File: src/rtl/toggle_handshake_rx.sv
// Responder side of a two-phase toggle handshake: captures data_in on each req flip, presents it valid/ready.
// Latency: req flip -> dout_valid after SYNC_STAGES+1 edges; ack_tgl flips on the accepting edge.
// Backpressure: dout holds while dout_ready is low; ack is withheld, which stalls the sender.
module toggle_handshake_rx #(
  parameter int DATA_W      = 8,
  parameter int SYNC_STAGES = 2,
  parameter int CNT_W       = 16
) (
  input  logic              clk,
  input  logic              rst,
  input  logic              req_tgl,
  input  logic [DATA_W-1:0] data_in,
  output logic              ack_tgl,
  output logic [DATA_W-1:0] dout,
  output logic              dout_valid,
  input  logic              dout_ready,
  output logic [CNT_W-1:0]  xfer_cnt,
  output logic              err_overrun
);

  localparam logic [0:0] ST_IDLE = 1'b0;
  localparam logic [0:0] ST_HOLD = 1'b1;

  logic [SYNC_STAGES-1:0] sync_q, sync_d;
  logic                   req_prev_q, req_prev_d;
  logic                   ack_q, ack_d;
  logic [DATA_W-1:0]      dout_q, dout_d;
  logic                   dout_valid_q, dout_valid_d;
  logic [CNT_W-1:0]       xfer_cnt_q, xfer_cnt_d;
  logic                   err_q, err_d;
  logic [0:0]             state_q, state_d;

  logic req_s;
  logic pending;
  logic req_edge;
  logic accept;

  assign req_s    = sync_q[SYNC_STAGES-1];
  // A word is outstanding whenever the synchronised request parity disagrees with our ack.
  assign pending  = req_s ^ ack_q;
  assign req_edge = req_s ^ req_prev_q;
  assign accept   = (state_q == ST_HOLD) && dout_valid_q && dout_ready;

  // Next-state: synchroniser shift, capture in IDLE, release/ack in HOLD, overrun detection.
  always_comb begin
    sync_d       = {sync_q[SYNC_STAGES-2:0], req_tgl};
    req_prev_d   = req_s;
    ack_d        = ack_q;
    dout_d       = dout_q;
    dout_valid_d = dout_valid_q;
    xfer_cnt_d   = xfer_cnt_q;
    err_d        = err_q;
    state_d      = state_q;
    case (state_q)
      ST_IDLE: begin
        if (pending) begin
          dout_d       = data_in;
          dout_valid_d = 1'b1;
          state_d      = ST_HOLD;
        end
      end
      ST_HOLD: begin
        if (accept) begin
          dout_valid_d = 1'b0;
          ack_d        = ~ack_q;
          xfer_cnt_d   = xfer_cnt_q + CNT_W'(1);
          state_d      = ST_IDLE;
        end else if (req_edge) begin
          // Sender flipped again before we acked: the extra flip only folds into
          // parity, so the word it announced is lost. Flag it, keep the held word.
          err_d = 1'b1;
        end
      end
      default: state_d = ST_IDLE;
    endcase
  end

  // State registers; reset overrides every event, including a pending acceptance.
  always_ff @(posedge clk) begin
    if (rst) begin
      sync_q       <= '0;
      req_prev_q   <= 1'b0;
      ack_q        <= 1'b0;
      dout_q       <= '0;
      dout_valid_q <= 1'b0;
      xfer_cnt_q   <= '0;
      err_q        <= 1'b0;
      state_q      <= ST_IDLE;
    end else begin
      sync_q       <= sync_d;
      req_prev_q   <= req_prev_d;
      ack_q        <= ack_d;
      dout_q       <= dout_d;
      dout_valid_q <= dout_valid_d;
      xfer_cnt_q   <= xfer_cnt_d;
      err_q        <= err_d;
      state_q      <= state_d;
    end
  end

  assign ack_tgl     = ack_q;
  assign dout        = dout_q;
  assign dout_valid  = dout_valid_q;
  assign xfer_cnt    = xfer_cnt_q;
  assign err_overrun = err_q;

endmodule

File: config.mk
export PLATFORM = ihp-sg13g2
export DESIGN_NAME = toggle_handshake_rx
export DESIGN_NICKNAME = d
export VERILOG_FILES = /design/src/rtl/toggle_handshake_rx.sv
export SDC_FILE = /design/constraint.sdc
export NUM_CORES = 1
export LEC_CHECK = 0
export BUFFER_PORTS_ARGS = -buffer_cell sg13g2_buf_2
export CORE_MARGIN = 22
export CORE_UTILIZATION = 57
export CTS_CLUSTER_SIZE = 8
export DETAILED_ROUTE_END_ITERATION = 6
export PLACE_DENSITY = 0.87
export SLEW_MARGIN = 20
export SYNTH_ARGS = -nofsm -noshare
export SYNTH_HDL_FRONTEND = slang
export SYNTH_SLANG_ARGS = --single-unit
File: constraint.sdc
create_clock -name clk -period 2.6 [get_ports clk]
set_input_delay 0.52 -clock clk [delete_from_list [all_inputs] [get_ports clk]]
set_output_delay 0.52 -clock clk [all_outputs]
set_load 0.01 [all_outputs]
==> results of run 1 <==
[metrics by stage]
stage                      util  total power, W  instance area, sq um
after detailed placement  0.738        0.000698                  3160
after global routing      0.758        0.000884                  3250
after floorplan               -        0.000683                  2790
after CTS                 0.758        0.000864                  3250
after global placement    0.738        0.000697                  3160
final                     0.758        0.000857                  3250
[state kept, by name (all words and copies together) (netlist names)]
name / flops
sync_q: 2
ack_tgl: 1
state_q: 1
err_overrun: 1
xfer_cnt: 16
dout_valid: 1
dout: 8
req_prev_q: 1
[cell families (layout without fill, tap and decap cells)]
kind of cell              after synthesis  in the layout  synth area share
other                                   1             31           0.00282
buffers and inverters                  12             64            0.0289
and+or+nand+nor                        57             57             0.197
DFF                                    31             31             0.590
xor gates and xnor gates               16             16            0.0903
AOI/OAI and AO/OA                      25             25            0.0910
[cell usage in the layout (no fill, tap or decap)]
master and count:
or3_1 1, or4_1 1, nor2_1 16, nor3_1 3, tiehi 31, and2_1 1, o21ai_1 10, xor2_1 4
buf_2 47, dfrbpq_1 31, a21o_1 2, nor2b_1 4, nor4_1 4, inv_1 8, nor4_2 1, a21oi_1 13
xnor2_1 12, and4_1 1, nand4_1 5, nor2_2 1, nand2_1 15, buf_1 9, nand3_1 4
[metal layers]
metal / track usage / vias up / wire (um)
Metal1: - / 636 / -
Metal2: 0.149 / 506 / 2670
Metal3: 0.0778 / 26 / 1860
Metal4: 0 / 0 / 114
Metal5: 0 / - / 0
[power breakdown]
group / internal [W] / switching, W / total (W)
logic: 0.0000132 / 0.0000206 / 0.0000338
clock network: 0.0000689 / 0.0000985 / 0.000167
registers: 0.000652 / 0.00000368 / 0.000656
[path summary, 6_finish.rpt]
path                                     end  slack [ns]  depth (start not counted)
worst max-delay path             xfer_cnt[6]        1.29                          6
worst min-delay path               sync_q[1]        0.26                          1
worst max register to register  xfer_cnt[14]        1.37                          4
worst min register to register     sync_q[1]        0.26                          1
[layout make-up]
class | count | area [sq um]
flip-flops and latches | 31 | 1520
fillers | 193 | 1040
tie cells | 31 | 225
clock inverters | 1 | 5.44
repair buffers | 47 | 410
multi-input cells | 98 | 973
clock buffers | 9 | 81.6
inverters | 7 | 38.1
==> results.json, run 1 <==
{
  "period_minus_slack_ns": 1.31,
  "hold_path_class": "flop to flop",
  "ys_types": 22,
  "row_count": 17,
  "io_buffer_count": 38,
  "fin_skew_ns": 0.00434,
  "cp_max_fo": 8,
  "ys_ff_latch": 31,
  "hold_start": "sync_q[0]",
  "first_iter_violations": 67,
  "crit_family": "simple AND/OR/NAND/NOR gates",
  "ir_drop_uv": 1350,
  "synth.largest_area_cell": "dfrbpq_1",
  "antenna_left": 0,
  "gr-total-overflow": 0,
  "fin_ws_ns": 1.29,
  "path_class": "primary input to flop",
  "avgViaCountPerCell": 5.21,
  "leakage_nw": 79.2,
  "r2r_start": "xfer_cnt[5]",
  "cts-resized-gates": 0,
  "dpl.cell_count": 214,
  "cp_data_required_time_ns": 2.71,
  "cp.arrival_ns": 1.41,
  "setup_viol": 0,
  "cts-root-buf": "buf_2",
  "syn_area_sq_mm": 0.00257,
  "synth_area_leaders": "dfrbpq_1 59%, xnor2_1 6.8%, a21oi_1 4.6%",
  "rsz0062_at_grt": "no",
  "slowest_delay_ns": 0.23,
  "synth_area_per_cell_sq_um": 18.1,
  "start_util": 0.600,
  "cts_setup_buffers": 0,
  "drive_gt1_frac": 0.219,
  "cts_htree_levels": 3,
  "yosysMostFrequentCell": "dfrbpq_1",
  "place_congestion": 0.555,
  "synth_commonest_cells": "31 x dfrbpq_1, 16 x nor2_1, 15 x nand2_1, 13 x a21oi_1, 12 x xnor2_1",
  "fmax_mhz": 764,
  "period_share": 0.503,
  "wire_per_inst_um": 20.7,
  "cts_hold_buf": 0,
  "drc": 0,
  "drv_fanout": 0,
  "dp_slack_ns": 1.07,
  "synth_warnings": 1,
  "slew_headroom": 0.875,
  "clock-sinks": 31,
  "maxSlewViolCount": 0,
  "io_pins": 39,
  "die_y_um": 111,
  "coreArea_sq_mm": 0.00429,
  "clk_latency_ns": 0.22,
  "fin_hold_ws_ns": 0.261,
  "via_count": 1168,
  "grt_pass1_vias": 1203,
  "antenna_found_initial": 0,
  "clk_pin_slew_ns": 0.05,
  "cts_buffers": 9,
  "num_antenna_cells": 0,
  "post_layout_nonfiller_instances": 224,
  "grt_pass1_wl_um": 7250,
  "dpl.hpwl_um": 3740,
  "chipWidth_um": 111,
  "end_kind": "flop",
  "wl_um": 4640,
  "cts_tree": "built",
  "synthToLayoutAreaGrowth_pct": 26.4,
  "hold_viol": 0,
  "first_pass_iters": 4,
  "tap_cells": 0,
  "slowest_stage": "nor4_1",
  "max_cap_violations": 0,
  "totalNegativeSetupSlack_ns": 0,
  "worstMarginPinSlew_ns": 0.314,
  "ys.flop_type": "dfrbpq_1",
  "startpoint": "dout_ready",
  "power_density_mw_per_mm2": 264,
  "dieArea_sq_mm": 0.0124,
  "synth.top_cell.area_share": 0.590,
  "grt_max_degree": 9,
  "grtUsageTotal": 0.0544,
  "crit_buf_inv": 2,
  "start_kind": "primary input",
  "status": "complete, no violations",
  "yosysSeqAreaShare": 0.590,
  "clockBufferDepth": 2,
  "synthCells": 142,
  "crit_chain": "buf_2 > nand4_1 > buf_1 > nor4_1 > xnor2_1 > nor2_1",
  "final_nets": 237
}
Note: power is estimated with default switching activity, not from simulation.
==> inputs of run 2 (changes only) <==
--- a/config.mk
+++ b/config.mk
@@ -5,12 +5,13 @@
 export SDC_FILE = /design/constraint.sdc
 export NUM_CORES = 1
 export LEC_CHECK = 0
+export ABC_AREA = 1
 export BUFFER_PORTS_ARGS = -buffer_cell sg13g2_buf_2
 export CORE_MARGIN = 22
-export CORE_UTILIZATION = 57
+export CORE_UTILIZATION = 47
 export CTS_CLUSTER_SIZE = 8
 export DETAILED_ROUTE_END_ITERATION = 6
-export PLACE_DENSITY = 0.87
+export PLACE_DENSITY = 0.77
 export SLEW_MARGIN = 20
 export SYNTH_ARGS = -nofsm -noshare
 export SYNTH_HDL_FRONTEND = slang
==> constraint.sdc (replaced) <==
create_clock -name clk -period 1.2 [get_ports clk]
set_input_delay 0.24 -clock clk [delete_from_list [all_inputs] [get_ports clk]]
set_output_delay 0.24 -clock clk [all_outputs]
set_load 0.01 [all_outputs]
==> results.json, run 2 <==
{
  "leakage_nw": 112,
  "metal2Wirelength_um": 2780,
  "place_congestion": 0.512,
  "ir_drop_uv": 5110,
  "synth_commonest_cells": "31 x dfrbpq_1, 21 x inv_1, 17 x nor2_1, 14 x a21oi_1, 13 x nor3_1",
  "hold_viol": 0,
  "io_pins": 39,
  "status": "finished with violations",
  "hold_path_class": "primary input to flop",
  "r2r_cells": 9,
  "maxSlewViolCount": 0,
  "power_density_mw_per_mm2": 609,
  "fin_area_sq_mm": 0.00331,
  "synth_area_leaders": "dfrbpq_1 63%, a21oi_1 5.3%, nor2_1 5.1%",
  "ys_ff_latch": 31,
  "cts_tree": "built",
  "fmax_mhz": 730,
  "antenna_left": 0,
  "synthCells": 140,
  "synth.top_cell.area_share": 0.628,
  "drc": 0,
  "avgViaCountPerCell": 4.69,
  "end_kind": "flop",
  "cp_max_fo": 5,
  "yosysSeqAreaShare": 0.628,
  "critPathCapture": "xfer_cnt[14]",
  "die_y_um": 116,
  "wl_metal3_um": 1750,
  "coreArea_sq_mm": 0.00487,
  "r2r_start": "state_q",
  "via_count": 1122,
  "cp_data_required_time_ns": 1.30,
  "fillers": 251,
  "rsz0062_at_grt": "yes",
  "cts-root-buf": "buf_4",
  "placed_area_sq_mm": 0.00310,
  "synth_area_per_cell_sq_um": 17.3,
  "setup_viol": 7,
  "wl_um": 4560,
  "reg2reg_slack_ns": -0.17,
  "gr-total-overflow": 0,
  "final_nets": 252,
  "fin_skew_ns": 0.00435,
  "wire_per_inst_um": 19.1,
  "clk_latency_ns": 0.22,
  "layout.cells.most_common": "buf_2",
  "grt_max_degree": 9,
  "num_antenna_cells": 0,
  "most-common-layout-cells": "40 x buf_2, 31 x dfrbpq_1, 31 x tiehi",
  "dpl.hpwl_um": 3590,
  "grtUsageTotal": 0.0497,
  "fin_hold_ws_ns": 0.176,
  "dieArea_sq_mm": 0.0134,
  "row_count": 18,
  "max_cap_violations": 0,
  "io_buffer_count": 38,
  "first_iter_violations": 33,
  "violations": "negative setup slack",
  "synth.largest_area_cell": "dfrbpq_1",
  "antenna_found_initial": 0,
  "period_share": 1.14,
  "chipWidth_um": 116,
  "clockBufferDepth": 2,
  "drv_fanout": 0,
  "synth_warnings": 1,
  "tap_cells": 0,
  "dpl.cell_count": 224,
  "slew_headroom": 0.931,
  "reg2reg_to": "xfer_cnt[14]",
  "largest_register_ffs": 16,
  "ys_types": 21,
  "ys.flop_type": "dfrbpq_1",
  "yosysMostFrequentCell": "dfrbpq_1",
  "start_kind": "flop",
  "cp.arrival_ns": 1.47,
  "drive_gt1_frac": 0.268,
  "worstMarginPinSlew_ns": 0.174,
  "syn_area_sq_mm": 0.00242,
  "grt_pass1_vias": 1170,
  "grt_pass1_wl_um": 7200,
  "cts_htree_levels": 3,
  "fin_ws_ns": -0.170,
  "clock-sinks": 31,
  "wl_metal4_um": 37,
  "synthToLayoutAreaGrowth_pct": 36.9,
  "start_util": 0.497,
  "period_minus_slack_ns": 1.37,
  "post_layout_nonfiller_instances": 239,
  "path_class": "flop to flop",
  "cts_buffers": 9,
  "startpoint": "state_q",
  "first_pass_iters": 4,
  "clk_pin_slew_ns": 0.03
}
[run 2: cell types whose count changed after synthesis, sizes merged, moves of 2 or more]
| cell | change |
|---|---|
| nand2 | -7 |
| inv | +14 |
| nor3 | +12 |
| nor4 | -5 |
| xor2 | -3 |
| nand4 | -3 |
| a21o | -2 |
| nand2b | +2 |
| nor2 | +2 |
| xnor2 | -12 |
[run 2: layout make-up]
class	instances	area, sq um	share of cell area
Timing Repair Buffer	63	530	0.160
Inverter	21	116	0.0351
Sequential cell	31	1520	0.459
Multi-Input combinational cell	83	786	0.237
Clock buffer	9	131	0.0395
Clock inverter	1	5.44	0.00164
Tie cell	31	225	0.0679
[run 2: power by group]
part | internal (W) | switching (W)
clock | 0.000276 | 0.000229
sequential | 0.00143 | 0.00000652
combinational | 0.0000315 | 0.0000495
total | 0.00173 | 0.000285
[run 2: logic make-up after synthesis]
family                 share of synthesized area
AO/OA/AOI/OAI                             0.0945
XOR/XNOR                                 0.00600
buffers and inverters                     0.0593
flip-flops                                 0.628
other                                    0.00300
AND/OR/NAND/NOR                            0.209
[run 2: critical path: stages (launching register included)]
cell and delay [ns]:
dfrbpq_1 0.19, nand3_1 0.11, nor2_2 0.08, nand4_1 0.15, nor3_2 0.14, nand4_1 0.16, nor3_2 0.20, and2_1 0.15
nor2_2 0.04, nor2_2 0.05
[run 2: how the worst min path moves through the flow]
stage / end / start / cells after the start
floorplan: sync_q[1] / sync_q[0] / 1
global placement: sync_q[1] / sync_q[0] / 1
detailed placement: sync_q[1] / sync_q[0] / 1
global route: sync_q[0] / req_tgl / 2
finish: sync_q[0] / rst / 2
CTS: sync_q[0] / rst / 2
[run 2: through the flow]
step,power (W),TNS (ns),setup slack [ns],util
after floorplan,0.00149,-0.990,-0.268,-
after global placement,0.00152,-0.936,-0.196,0.636
after detailed placement,0.00153,-1.16,-0.237,0.636
after CTS,0.00203,-0.486,-0.134,0.667
after global routing,0.00209,-1.68,-0.316,0.680
final,0.00202,-0.592,-0.170,0.680
[run 2: repair_timing]
item | CTS | global route
setup buffers | 1 | 5
pin swaps | 0 | 8
setup endpoints to repair | 6 | 8
resized for setup | 1 | 10
gates cloned | 0 | 0
hold buffers | 0 | 0
[run 2: routing by layer]
metal,global-route usage,vias to the layer above,part of all wire
Metal1,-,644,-
Metal2,0.134,469,0.61
Metal3,0.0724,9,0.38
Metal4,0,0,0.0081
Metal5,0,-,0
